**config.mk**
```make
export PLATFORM = ihp-sg13g2
export DESIGN_NAME = multicycle_alu
export DESIGN_NICKNAME = d
export VERILOG_FILES = /design/src/rtl/multicycle_alu.sv
export SDC_FILE = /design/constraint.sdc
export NUM_CORES = 1
export LEC_CHECK = 0
export BUFFER_PORTS_ARGS = -buffer_cell sg13g2_buf_4
export CORE_AREA = 20 20 191 194
export DETAILED_ROUTE_END_ITERATION = 8
export DIE_AREA = 0 0 211 214
export GPL_TIMING_DRIVEN = 0
export PLACE_DENSITY = 0.79
export SLEW_MARGIN = 20
export SYNTH_ARGS = -nofsm -noshare
export SYNTH_HDL_FRONTEND = slang
export SYNTH_SLANG_ARGS = --single-unit
export TNS_END_PERCENT = 100
```
**constraint.sdc**
```tcl
create_clock -name CLK -period 2.8 [get_ports CLK]
set_clock_uncertainty 0.05 [all_clocks]
set_input_delay 0.56 -clock CLK [delete_from_list [all_inputs] [get_ports CLK]]
set_output_delay 0.56 -clock CLK [all_outputs]
set_load 0.03 [all_outputs]
```
**src/rtl/multicycle_alu.sv**
```systemverilog
// ============================================================================
// Module  : multicycle_alu
// Brief   : Valid/ready ALU with bit-serial shifts and an optional shift-add
//           multiplier / restoring divider (macro MULTICYCLE_ALU_MULDIV_EN).
// Rev     : 1.0
// ============================================================================
`default_nettype none

module multicycle_alu #(
  parameter int WIDTH   = 32,
  parameter int SHAMT_W = 5
) (
  input  logic               CLK,
  input  logic               RST,
  input  logic               in_valid,
  output logic               in_ready,
  input  logic [WIDTH-1:0]   A,
  input  logic [WIDTH-1:0]   B,
  input  logic [4:0]         ALUControlOp,
  output logic               out_valid,
  input  logic               out_ready,
  output logic [WIDTH-1:0]   Output
);

  localparam logic [4:0] c_op_add  = 5'b00000;
  localparam logic [4:0] c_op_sub  = 5'b00001;
  localparam logic [4:0] c_op_sll  = 5'b00010;
  localparam logic [4:0] c_op_slt  = 5'b00011;
  localparam logic [4:0] c_op_sltu = 5'b00100;
  localparam logic [4:0] c_op_xor  = 5'b00101;
  localparam logic [4:0] c_op_srl  = 5'b00110;
  localparam logic [4:0] c_op_sra  = 5'b00111;
  localparam logic [4:0] c_op_or   = 5'b01000;
  localparam logic [4:0] c_op_and  = 5'b01001;
  localparam logic [4:0] c_op_jalr = 5'b01010;

`ifdef MULTICYCLE_ALU_MULDIV_EN
  localparam logic [4:0] c_op_mul   = 5'b01011;
  localparam logic [4:0] c_op_mulhu = 5'b01100;
  localparam logic [4:0] c_op_divu  = 5'b01101;
  localparam logic [4:0] c_op_remu  = 5'b01110;

  typedef enum logic [2:0] {
    ST_IDLE  = 3'd0,
    ST_SHIFT = 3'd1,
    ST_MUL   = 3'd2,
    ST_DIV   = 3'd3,
    ST_DONE  = 3'd4
  } state_t;
`else
  typedef enum logic [2:0] {
    ST_IDLE  = 3'd0,
    ST_SHIFT = 3'd1,
    ST_DONE  = 3'd4
  } state_t;
`endif

  state_t             r_state;
  logic [WIDTH-1:0]   r_a;
  logic [4:0]         r_op;
  logic [SHAMT_W:0]   r_cnt;

  logic [WIDTH-1:0]   w_sum;
  logic [WIDTH-1:0]   w_result;
  logic [WIDTH-1:0]   w_shift_next;
  logic [SHAMT_W-1:0] w_shamt;
  logic               w_is_shift;

  assign w_sum      = A + B;
  assign w_shamt    = B[SHAMT_W-1:0];
  assign w_is_shift = (ALUControlOp == c_op_sll) || (ALUControlOp == c_op_srl) ||
                      (ALUControlOp == c_op_sra);

  // Shifts resolve here only for a zero shift amount, which passes A through.
  always_comb begin
    w_result = '0;
    case (ALUControlOp)
      c_op_add:  w_result = w_sum;
      c_op_sub:  w_result = A - B;
      c_op_slt:  w_result = {{(WIDTH-1){1'b0}}, ($signed(A) < $signed(B))};
      c_op_sltu: w_result = {{(WIDTH-1){1'b0}}, (A < B)};
      c_op_xor:  w_result = A ^ B;
      c_op_or:   w_result = A | B;
      c_op_and:  w_result = A & B;
      c_op_jalr: w_result = {w_sum[WIDTH-1:1], 1'b0};
      c_op_sll, c_op_srl, c_op_sra: w_result = A;
      default:   w_result = '0;
    endcase
  end

  always_comb begin
    w_shift_next = r_a >> 1;
    case (r_op)
      c_op_sll: w_shift_next = r_a << 1;
      c_op_sra: w_shift_next = {r_a[WIDTH-1], r_a[WIDTH-1:1]};
      default:  w_shift_next = r_a >> 1;
    endcase
  end

`ifdef MULTICYCLE_ALU_MULDIV_EN
  logic [2*WIDTH-1:0] r_prod;
  logic [WIDTH-1:0]   r_rem;
  logic [WIDTH-1:0]   r_quo;
  logic [WIDTH:0]     w_mul_sum;
  logic [WIDTH:0]     w_div_shifted;
  logic [WIDTH-1:0]   w_div_diff;
  logic               w_div_ge;
  logic [WIDTH-1:0]   w_rem_next;
  logic [WIDTH-1:0]   w_quo_next;
  logic               w_is_mul;
  logic               w_is_div;

  assign w_is_mul = (ALUControlOp == c_op_mul) || (ALUControlOp == c_op_mulhu);
  assign w_is_div = (ALUControlOp == c_op_divu) || (ALUControlOp == c_op_remu);

  // r_prod = {partial high product, remaining multiplier bits}; shifts right.
  assign w_mul_sum = {1'b0, r_prod[2*WIDTH-1:WIDTH]} +
                     (r_prod[0] ? {1'b0, r_a} : {(WIDTH+1){1'b0}});

  // A zero divisor always "fits", giving all-ones quotient and remainder = A.
  assign w_div_shifted = {r_rem, r_quo[WIDTH-1]};
  assign w_div_ge      = (w_div_shifted >= {1'b0, r_a});
  assign w_div_diff    = w_div_shifted[WIDTH-1:0] - r_a;
  assign w_rem_next    = w_div_ge ? w_div_diff : w_div_shifted[WIDTH-1:0];
  assign w_quo_next    = {r_quo[WIDTH-2:0], w_div_ge};
`endif

  always_ff @(posedge CLK or posedge RST) begin
    if (RST) begin
      r_state   <= ST_IDLE;
      in_ready  <= 1'b1;
      out_valid <= 1'b0;
      Output    <= '0;
      r_a       <= '0;
      r_op      <= '0;
      r_cnt     <= '0;
`ifdef MULTICYCLE_ALU_MULDIV_EN
      r_prod    <= '0;
      r_rem     <= '0;
      r_quo     <= '0;
`endif
    end else begin
      case (r_state)
        ST_IDLE: begin
          if (in_valid) begin
            r_op     <= ALUControlOp;
            in_ready <= 1'b0;
            if (w_is_shift && (w_shamt != '0)) begin
              r_a     <= A;
              r_cnt   <= {1'b0, w_shamt};
              r_state <= ST_SHIFT;
            end
`ifdef MULTICYCLE_ALU_MULDIV_EN
            else if (w_is_mul) begin
              r_a     <= A;
              r_prod  <= {{WIDTH{1'b0}}, B};
              r_cnt   <= (SHAMT_W+1)'(WIDTH);
              r_state <= ST_MUL;
            end else if (w_is_div) begin
              r_a     <= B;
              r_quo   <= A;
              r_rem   <= '0;
              r_cnt   <= (SHAMT_W+1)'(WIDTH);
              r_state <= ST_DIV;
            end
`endif
            else begin
              Output    <= w_result;
              out_valid <= 1'b1;
              r_state   <= ST_DONE;
            end
          end
        end
        ST_SHIFT: begin
          r_a   <= w_shift_next;
          r_cnt <= r_cnt - 1'b1;
          if (r_cnt == (SHAMT_W+1)'(1)) begin
            Output    <= w_shift_next;
            out_valid <= 1'b1;
            r_state   <= ST_DONE;
          end
        end
`ifdef MULTICYCLE_ALU_MULDIV_EN
        ST_MUL: begin
          r_prod <= {w_mul_sum, r_prod[WIDTH-1:1]};
          r_cnt  <= r_cnt - 1'b1;
          if (r_cnt == (SHAMT_W+1)'(1)) begin
            Output    <= (r_op == c_op_mulhu) ? w_mul_sum[WIDTH:1]
                                              : {w_mul_sum[0], r_prod[WIDTH-1:1]};
            out_valid <= 1'b1;
            r_state   <= ST_DONE;
          end
        end
        ST_DIV: begin
          r_rem <= w_rem_next;
          r_quo <= w_quo_next;
          r_cnt <= r_cnt - 1'b1;
          if (r_cnt == (SHAMT_W+1)'(1)) begin
            Output    <= (r_op == c_op_divu) ? w_quo_next : w_rem_next;
            out_valid <= 1'b1;
            r_state   <= ST_DONE;
          end
        end
`endif
        ST_DONE: begin
          if (out_ready) begin
            out_valid <= 1'b0;
            in_ready  <= 1'b1;
            r_state   <= ST_IDLE;
          end
        end
        default: begin
          out_valid <= 1'b0;
          in_ready  <= 1'b1;
          r_state   <= ST_IDLE;
        end
      endcase
    end
  end

endmodule

`default_nettype wire

```
==> impl_results.md, run 1 <==
* Final HPWL DP at 39500 um
* Setup-failing EPs final at 4
* PnR worst setup slack at -111 ps
* Post-Syn Area at 16100 um^2
* Worst Max-Slew Pin Slew at 463 ps
* Post-layout util at 65.8%
* Rows at 45
* Most common library cells after synthesis: o21ai_1, nand2_1, a21oi_1, buf_1, nor2_1
* Relative slew margins at 81.5%
* Share of cells above drive strength 1 at 11.2%
* Final hold viol count at 0
* Fin. max-slew vios at 0
* Most frequent cell after synthesis: o21ai_1
* Critical Path Source Type: primary input
* Synth-to-Final Area Change at 18.9%
* Clock sink count at 79
* Total track usage at 14.6%
* DR vias at 11.1k
* Setup TNS at -321 ps
* Crit Path Max Fanout at 6
* Crit share post-route at 104%
* Worst-Skew Late Latency at 300 ps
* Fmax at 343 MHz
* Die height at 214 um
* Antenna fix cells at 0
* CP required at 2930 ps
* Setup Slack @ Placement at -827 ps
* Static Leak at 740 nW
* Top post-synthesis cells by area: dfrbpq_1, o21ai_1, a21oi_1
* Largest net degree at the start of global routing at 17
* Drt pass-1 iters at 5
* Overall routed net length at 51200 um
* Final #Nets at 1615
* Crit path time final at 2910 ps
* Die width at 211 um
* Distinct cells, synth at 37
* WL Metal3 at 23400 um
* Initial Utilization at 55.4%
* RSZ-0062 raised after global routing: yes
* Syn_nets at 1389
* Vias per cell at 7.21
* Antenna Nets Post-Route at 0
* H-tree Lvls at 4
* GP Congestion at 0.522
* DRC violations left at 0
* GRT busiest layer: Metal2
* Routed len/inst at 33.2 um
* Tapcells at 0
* Buffers on Ports at 56
* First-pass GRT wire length at 73900 um
* CTS tree: done
* Yosys reg bits at 79
* # Max-Cap Violations at 0
* Syn avg cell area at 12.2 um^2
* Iter 0 DRT Violations at 1178
* Clock-pin slew on the worst setup and hold paths at 30 ps
* # hold bufs at CTS at 0
* YS warnings at 1
* Hold crit path type: register to register
* Core area at 29000 um^2
* Max-fanout violation count at 1
* Seq/Total Area, Yosys at 24.1%
* Dominant synthesized flop cell: dfrbpq_1
* Metal4 wire length at 6620 um
* Die footprint at 45200 um^2
* Metal4 global-route usage at 1.71%
* VDD IR max at 11.3 mV
* CP Data Arrival Time at 3050 ps
* Top-area cell type share of the netlist area at 24.1%
* Ports at 107
* DRT Metal2 WL at 20700 um
* Leading area contributor after synthesis: dfrbpq_1
* Failing checks: fanout limit, setup timing
* Syn Inst Count at 1316
* Routing usage on Metal3 at 24.2%
* Total grt overflow at 0
* Pwr/cell area at 293 nW/um^2
* CTS buffer count at 17
* CP Capture Type: register
* Root buffer cell: buf_8
* Metal2 GRT Util at 33.7%
* Vias in the first global route at 10.2k
* Antenna violations before repair at 0
* Worst setup path class: primary input to register
* Status: finished with violations
* Max clock buf depth at 2
-- registers in the layout, summed over array words and instances, names as in the netlist --
register	count
r_a	32
Output	32
r_op	5
r_cnt	6
out_valid	1
r_state	2
in_ready	1
-- per-stage QoR --
step	hold WS, ps	instances	power [W]	area [um^2]
CTS	236	1513	0.00550	18700
finish	231	1541	0.00559	19100
detailed placement	228	1475	0.00423	17600
floorplan	222	1316	0.00355	16100
global route	257	1541	0.00580	19100
global placement	224	1372	0.00413	16900
-- power by group --
group,switching [W],internal [W],total (W)
sequential,0.000233,0.00219,0.00242
combinational,0.00108,0.000833,0.00191
clock,0.000396,0.000856,0.00125
-- kinds of logic (layout without fill, tap and decap cells) --
logic type,count (synthesis),after routing,share of synthesized area (%)
muxes,47,47,5.31
and+or+nand+nor,502,502,26.6
AOI/OAI and AO/OA,427,427,27.2
DFF,79,79,24.1
xor gates and xnor gates,63,63,5.70
buffers and inverters,198,423,11.1
-- timing repair --
item	in CTS	in global routing
setup endpoints to repair	28	21
gates resized for setup	31	30
cloned	0	0
pin swaps	24	32
setup buffers	21	31
-- layout by cell type (no fill, tap or decap), drive strengths merged --
cell and count:
a21o 40, or4 4, nand4 11, nor3 36, a22oi 48, nand3 49, buf 362, and3 8
or3 9, nand2 150, a221oi 46, nor2 97, nand3b 1, mux2 47, inv 61, and2 29
xor2 22, nor4 13, a21oi 124, nand2b 48, o21ai 169, dfrbpq 79, nor2b 23, or2 23
and4 1, xnor2 41
-- area by class of cell --
class / count / area, um^2
timing repair buffer: 210 / 2130
fill: 1557 / 9900
sequential: 79 / 3870
clock buffer: 17 / 749
multi-input combinational: 1039 / 10500
buffer: 135 / 1480
clock inverter: 1 / 5.44
inverter: 60 / 337
-- critical path, stage by stage --
cell,delay (ps)
buf_16,60
buf_16,70
buf_16,70
and3_1,90
a21oi_2,90
a221oi_1,90
buf_2,110
nor4_2,270
or2_2,180
a221oi_1,80
buf_4,110
a221oi_1,140
buf_2,130
a21oi_2,30
or3_1,210
a21o_2,170
buf_1,80
xnor2_1,90
a221oi_1,160
a21oi_1,120
mux2_1,130
-- metal layers --
layer / part of all wire, % / vias to the layer above
Metal4: 13 / 69
Metal2: 40 / 5102
Metal1: - / 5099
Metal3: 46 / 839
Metal5: 0.89 / -
-- worst paths after layout --
path	start	to	slack, ps	depth (start not counted)
setup / recovery	A[0]	Output[27]	-110	21
max in group asynchronous	RST	Output[4]	1310	6
setup reg to reg	r_state[2]	Output[13]	540	11
min in group asynchronous	RST	r_a[8]	630	3
hold / removal	Output[2]	Output[2]	230	2
hold reg to reg	Output[2]	Output[2]	230	2
Power figures use the tool's default switching activity.
==> inputs of run 2 (changes only) <==
--- a/config.mk
+++ b/config.mk
@@ -6,11 +6,12 @@
 export NUM_CORES = 1
 export LEC_CHECK = 0
 export BUFFER_PORTS_ARGS = -buffer_cell sg13g2_buf_4
-export CORE_AREA = 20 20 191 194
+export CORE_AREA = 20 20 179 182
 export DETAILED_ROUTE_END_ITERATION = 8
-export DIE_AREA = 0 0 211 214
+export DIE_AREA = 0 0 199 202
 export GPL_TIMING_DRIVEN = 0
-export PLACE_DENSITY = 0.79
+export MAX_ROUTING_LAYER = Metal4
+export PLACE_DENSITY = 0.86
 export SLEW_MARGIN = 20
 export SYNTH_ARGS = -nofsm -noshare
 export SYNTH_HDL_FRONTEND = slang
==> constraint.sdc (replaced) <==
create_clock -name CLK -period 3.8 [get_ports CLK]
set_clock_uncertainty 0.05 [all_clocks]
set_input_delay 0.76 -clock CLK [delete_from_list [all_inputs] [get_ports CLK]]
set_output_delay 0.76 -clock CLK [all_outputs]
set_load 0.03 [all_outputs]
==> run 2 against run 1 <==
Against the previous run:
- the flow finishes with violations (fanout limit)
- final area shrank 3.8%
- largest power group unchanged
- die area shrank 11%
- first-iteration DRC count grew 3.8%
- worst hold slack gained 1.9 ps
- critical path depth shrank 6
- clock power shrank 26%
- wire length shrank 4.9%
==> impl_results.md, run 2 (synthesized netlist as in run 1, its figures left out) <==
* # Max-Cap Violations at 0 (unchanged)
* Crit share post-route at 95.7%
* Worst Max-Slew Pin Slew at 1100 ps (+635 ps)
* DR vias at 11.0k (-1.0%)
* CP required at 3940 ps (+1010 ps)
* Max-fanout violation count at 1 (unchanged)
* PnR worst setup slack at 162 ps (+274 ps)
* Clock share of power at 22.7% (+0.3 points)
* Synth-to-Final Area Change at 14.4%
* Share of cells above drive strength 1 at 8.65% (-2.5 points)
* Final hold slack at 233 ps (+1.91 ps)
* Final HPWL DP at 38400 um (-2.9%)
* Hold crit path type: register to register
* Slowest stage cell on the critical path: nor3_1
* Total grt overflow at 0 (unchanged)
* Area occupied by multi-input gates at 10400 um^2 (-1.1%)
* Total track usage at 21.7% (+7.1 points)
* First-pass GRT wire length at 72400 um (-2.0%)
* CTS tree: done
* Largest net degree at the start of global routing at 17 (unchanged)
* Final #Nets at 1566 (-3.0%)
* Vias in the first global route at 10.3k (+0.66%)
* Crit path cell chain: buf_1 -> buf_1 -> nand2_1 -> nor3_1 -> nor2_1 -> buf_1 -> buf_1 -> nand2_1 -> buf_1 -> buf_1 -> nor2_1 -> a21oi_1 -> a221oi_1 -> a221oi_1 -> a21o_1
* Commonest non-fill, non-tap cell in the layout: buf_1
* Root buffer cell: buf_8
* Die height at 202 um (-5.6%)
* Seq pwr share at 43.8% (+0.5 points)
* Failing checks: fanout limit
* Buffers on Ports at 56 (unchanged)
* Switch share at 30.6% (about the same)
* Drt pass-1 iters at 5 (unchanged)
* CP Data Arrival Time at 3770 ps (+720 ps)
* Status: finished with violations
* Logic pwr share at 33.6% (-0.7 points)
* Max clock buf depth at 2 (unchanged)
* GP Congestion at 0.644 (+23%)
* Worst path bufs/invs at 6 (-1)
* Die width at 199 um (-5.7%)
* Net Sw Power at 0.00125 W (-27%)
* Most frequent cells in the layout: buf_1, o21ai_1, nand2_1
* DP Area at 17600 um^2 (about the same)
* Storage cell area at 3870 um^2 (unchanged)
* Critical Path Source Type: primary input
* Vias per cell at 7.37 (+2.2%)
* Relative slew margins at 56.2% (-25 points)
* Iter 0 DRT Violations at 1223 (+3.8%)
* Setup TNS at 0 ps (+321 ps)
* Overall routed net length at 48700 um (-4.9%)
* Overall power at 0.00408 W (-27%)
* Antenna Nets Post-Route at 0 (unchanged)
* CP Capture Type: register
* Setup Slack @ Placement at 96.6 ps (+924 ps)
* Antenna violations before repair at 0 (unchanged)
* Final hold viol count at 0 (unchanged)
* Worst path top cell family by delay: simple AND/OR/NAND/NOR gates
* DRC violations left at 0 (unchanged)
* Fin. max-slew vios at 0 (unchanged)
* H-tree Lvls at 4 (unchanged)
* Crit Path Max Fanout at 8 (+2)
* Worst-Skew Late Latency at 300 ps (about the same)
* Final Cell Area at 18400 um^2 (-3.8%)
* Worst setup path class: primary input to register
* Clock-pin slew on the worst setup and hold paths at 30 ps (about the same)
* Pwr/cell area at 222 nW/um^2 (-24%)
* Die footprint at 40200 um^2 (-11%)
* Initial Utilization at 63.8% (+8.5 points)
* Core area at 25100 um^2 (-13%)
* CP most frequent cell: buf_1
* Largest regs: Output: 32 flops, r_a: 32 flops, r_cnt: 6 flops
* Fmax at 275 MHz
* Postcts setup bufs at 0 (-100%)
* Rows at 42 (-6.7%)
* VDD IR max at 8.49 mV (-25%)
* CP peak stage delay at 710 ps (+440 ps)
* # fillers at 1267 (-19%)
* CTS buffer count at 17 (unchanged)
* Post-CTS resize count at 0 (-100%)
* Clock sink count at 79 (unchanged)
* Setup-failing EPs final at 0 (-4)
* Static Leak at 540 nW (-27%)
* RSZ-0062 raised after global routing: no
* Int Power at 0.00283 W (-27%)
* Ports at 107 (unchanged)
* # hold bufs at CTS at 0 (unchanged)
* Routed len/inst at 32.6 um (-1.8%)
* Antenna fix cells at 0 (unchanged)
* Tapcells at 0 (unchanged)
* Crit path time final at 3640 ps
==> run 2: cell count changes in the layout (fill, tap and decap cells not counted), moves of 5 or more <==
cell	before	now
a21oi_1	118	123
nor4_2	6	1
buf_2	26	8
buf_1	223	200
nor4_1	7	12
a21oi_2	6	1
==> run 2: layout make-up <==
cell class,instances,area share (%)
buffer,138,7.89
clock buffer,17,4.08
clock inverter,1,0.0296
inverter,60,1.84
multi-input combinational,1039,56.6
sequential,79,21.1
timing repair buffer,158,8.46
==> run 2: through the flow <==
| stage | cells | util [%] |
|---|---|---|
| floorplan | 1316 | - |
| global placement | 1372 | 67.1 |
| detailed placement | 1474 | 70.0 |
| CTS | 1492 | 73.0 |
| global route | 1492 | 73.0 |
| finish | 1492 | 73.0 |
==> run 2: routing by layer <==
metal / track usage [%] / vias to the layer above / wire length, um
Metal1: - / 4997 / -
Metal2: 35.7 / 5008 / 19700
Metal3: 25.8 / 991 / 22300
Metal4: 2.69 / 0 / 6740
Metal5: - / - / 0
==> run 2: power by group through the flow <==
stage / Clock (W) / Combinational (W) / Sequential (W)
global placement: 0 / 0.00125 / 0.00178
CTS: 0.000917 / 0.00134 / 0.00178
detailed placement: 0 / 0.00133 / 0.00178
finish: 0.000925 / 0.00137 / 0.00178
global route: 0.000947 / 0.00146 / 0.00180
floorplan: 0 / 0.000758 / 0.00186
==> run 2: final timing paths <==
kind                                      start         end  slack (ps)  cells past startpoint
worst min-delay path                  Output[2]   Output[2]         230                      2
worst max register to register       r_state[2]  Output[13]        1690                     11
worst min register to register        Output[2]   Output[2]         230                      2
max in group asynchronous                   RST  Output[24]        2260                      5
min in group asynchronous                   RST     r_a[30]         850                      3
worst max-delay path            ALUControlOp[3]  Output[23]         160                     15
==> run 2: worst reg2reg max path, stage delays in order, from the launching register on <==
cell	delay [ps]
dfrbpq_1	170
buf_1	70
buf_1	130
nor2b_1	90
buf_1	240
buf_1	180
buf_1	250
buf_1	160
buf_1	250
nor3_1	130
o21ai_1	200
o21ai_1	70
==> inputs of run 3 (changes only) <==
--- a/config.mk
+++ b/config.mk
@@ -6,12 +6,15 @@
 export NUM_CORES = 1
 export LEC_CHECK = 0
 export BUFFER_PORTS_ARGS = -buffer_cell sg13g2_buf_4
-export CORE_AREA = 20 20 179 182
+export CAP_MARGIN = 20
+export CELL_PAD_IN_SITES_DETAIL_PLACEMENT = 1
+export CELL_PAD_IN_SITES_GLOBAL_PLACEMENT = 1
+export CORE_AREA = 20 20 201 204
 export DETAILED_ROUTE_END_ITERATION = 8
-export DIE_AREA = 0 0 199 202
+export DIE_AREA = 0 0 221 224
 export GPL_TIMING_DRIVEN = 0
 export MAX_ROUTING_LAYER = Metal4
-export PLACE_DENSITY = 0.86
+export PLACE_DENSITY_LB_ADDON = 0.1
 export SLEW_MARGIN = 20
 export SYNTH_ARGS = -nofsm -noshare
 export SYNTH_HDL_FRONTEND = slang
==> run 3 against run 2 <==
Against the previous run:
- the run still ends with fanout limit unresolved
- global-route usage is 1.7 points lower
- via count is 3.2% lower
- maximum frequency is 1.3% higher
- clock power is 1% higher
- critical endpoint is now Output[20]
==> impl_results.md, run 3 (synthesized netlist as in run 1, its figures left out) <==
* CP required at 3930 ps (about the same)
* Largest net degree at the start of global routing at 17 (unchanged)
* Routed len/inst at 36.6 um (+12%)
* Fin. max-slew vios at 0 (unchanged)
* Most frequent cells in the layout: buf_1, o21ai_1, nand2_1
* RSZ-0062 raised after global routing: no
* Largest regs: Output: 32 flops, r_a: 32 flops, r_cnt: 6 flops
* Ports at 107 (unchanged)
* Clock sink count at 79 (unchanged)
* Pwr/cell area at 224 nW/um^2 (+0.84%)
* Total grt overflow at 0 (unchanged)
* Share of cells above drive strength 1 at 8.71% (+0.067 points)
* Worst-Skew Late Latency at 310 ps (about the same)
* Worst setup path class: primary input to register
* Antenna Nets Post-Route at 0 (unchanged)
* Vias in the first global route at 10.8k (+4.9%)
* # hold bufs at CTS at 0 (unchanged)
* CP peak stage delay at 690 ps (-20 ps)
* GP Congestion at 0.624 (-3.1%)
* Int Power at 0.00283 W (about the same)
* Metal4 wire length at 3630 um (-46%)
* Final hold viol count at 0 (unchanged)
* First-pass GRT wire length at 81100 um (+12%)
* CTS buffer count at 17 (unchanged)
* Post-CTS resize count at 0 (unchanged)
* Total track usage at 20.1% (-1.7 points)
* H-tree Lvls at 4 (unchanged)
* DRT Metal2 WL at 25000 um (+27%)
* Logic pwr share at 33.8% (+0.2 points)
* Synth-to-Final Area Change at 14.4% (about the same)
* Antenna fix cells at 0 (unchanged)
* Crit path cell chain: buf_1 -> buf_1 -> nor4_1 -> and2_1 -> buf_1 -> buf_1 -> buf_1 -> buf_1 -> buf_1 -> o21ai_1 -> a22oi_1 -> a21o_1 -> a21oi_1 -> o21ai_1
* Overall power at 0.00411 W (+0.88%)
* CTS tree: done
* Crit share post-route at 94.5% (-1.2 points)
* Status: finished with violations
* Final HPWL DP at 44000 um (+15%)
* CP most frequent cell: buf_1
* Core area at 32100 um^2 (+28%)
* Buffers on Ports at 56 (unchanged)
* WL Metal3 at 26000 um (+17%)
* Relative slew margins at 58.1% (+1.9 points)
* Critical Path Source Type: primary input
* Antenna violations before repair at 0 (unchanged)
* Slowest stage cell on the critical path: nor4_1
* Fmax at 279 MHz (+1.3%)
* Switch share at 31.2% (+0.58 points)
* Initial Utilization at 50.1% (-14 points)
* # Max-Cap Violations at 0 (unchanged)
* Final Cell Area at 18400 um^2 (about the same)
* Tapcells at 0 (unchanged)
* VDD IR max at 3.81 mV (-55%)
* DRC violations left at 0 (unchanged)
* Die height at 224 um (+11%)
* Commonest non-fill, non-tap cell in the layout: buf_1
* DR vias at 10.6k (-3.2%)
* Crit path time final at 3590 ps (-47.1 ps)
* Static Leak at 801 nW (+48%)
* Max clock buf depth at 2 (unchanged)
* Setup-failing EPs final at 0 (unchanged)
* Die footprint at 49500 um^2 (+23%)
* Root buffer cell: buf_8
* Overall routed net length at 54700 um (+12%)
* Failing checks: fanout limit
* Worst Max-Slew Pin Slew at 1050 ps (-48.5 ps)
* Crit Path Max Fanout at 8 (unchanged)
* CP Capture Type: register
* Rows at 47 (+12%)
* Clock-pin slew on the worst setup and hold paths at 30 ps (about the same)
* CP Data Arrival Time at 3720 ps (-50 ps)
* Die width at 221 um (+11%)
* DP Area at 17600 um^2 (unchanged)
* Iter 0 DRT Violations at 856 (-30%)
* Drt pass-1 iters at 5 (unchanged)
* Clock share of power at 22.8% (about the same)
* Max-fanout violation count at 1 (unchanged)
* Seq pwr share at 43.5% (-0.3 points)
* Final #Nets at 1566 (unchanged)
* Vias per cell at 7.13 (-3.2%)
* Hold crit path type: register to register
* Net Sw Power at 0.00128 W (+2.8%)
* Postcts setup bufs at 0 (unchanged)
run 3: cell types whose count changed in the layout (fill, tap and decap cells not counted):
| cell | delta |
|---|---|
| nor3_1 | -1 |
| nor3_2 | +1 |
run 3: worst paths after layout:
path	startpoint	to	slack, ps	cells after the start
worst max register to register	r_state[2]	r_a[4]	1470	11
worst min register to register	Output[24]	Output[24]	240	2
max in group asynchronous	RST	r_a[10]	2190	5
min in group asynchronous	RST	Output[11]	930	3
worst max-delay path	ALUControlOp[3]	Output[20]	210	14
worst min-delay path	Output[24]	Output[24]	240	2
run 3: area by class of cell:
class	instances	area, um^2
fill	2419	13700
multi-input combinational	1039	10400
sequential	79	3870
timing repair buffer	158	1550
buffer	138	1450
clock buffer	17	749
inverter	60	337
clock inverter	1	5.44
run 3: power groups by stage:
stage | logic, W | registers (W) | clock network [W]
2_1_floorplan | 0.000758 | 0.00186 | 0
3_3_place_gp | 0.00128 | 0.00178 | 0
3_5_place_dp | 0.00136 | 0.00179 | 0
4_1_cts | 0.00137 | 0.00178 | 0.000931
5_1_grt | 0.00150 | 0.00181 | 0.000970
6_report | 0.00139 | 0.00179 | 0.000938
run 3: per-stage QoR:
stage,setup slack (ps),utilization [%],std cells,hold slack [ps],setup TNS (ps)
floorplan,855,-,1316,222,0
global placement,125,52.6,1372,226,0
detailed placement,-85.2,54.9,1474,231,-325
CTS,219,57.3,1492,240,0
global route,109,57.3,1492,252,0
finish,210,57.3,1492,235,0
run 3: per-layer routing:
metal / track usage [%] / part of all wire (%) / up-vias
Metal5: - / 0 / -
Metal2: 33.1 / 46 / 5162
Metal3: 24.8 / 48 / 474
Metal1: - / - / 5005
Metal4: 0.989 / 6.6 / 0
run 3: critical path, delay by kind of cell:
kind | cells | cell delay, ps
buffers and inverters | 7 | 1420
AND/OR/NAND/NOR | 2 | 910
AO/OA/AOI/OAI | 5 | 630
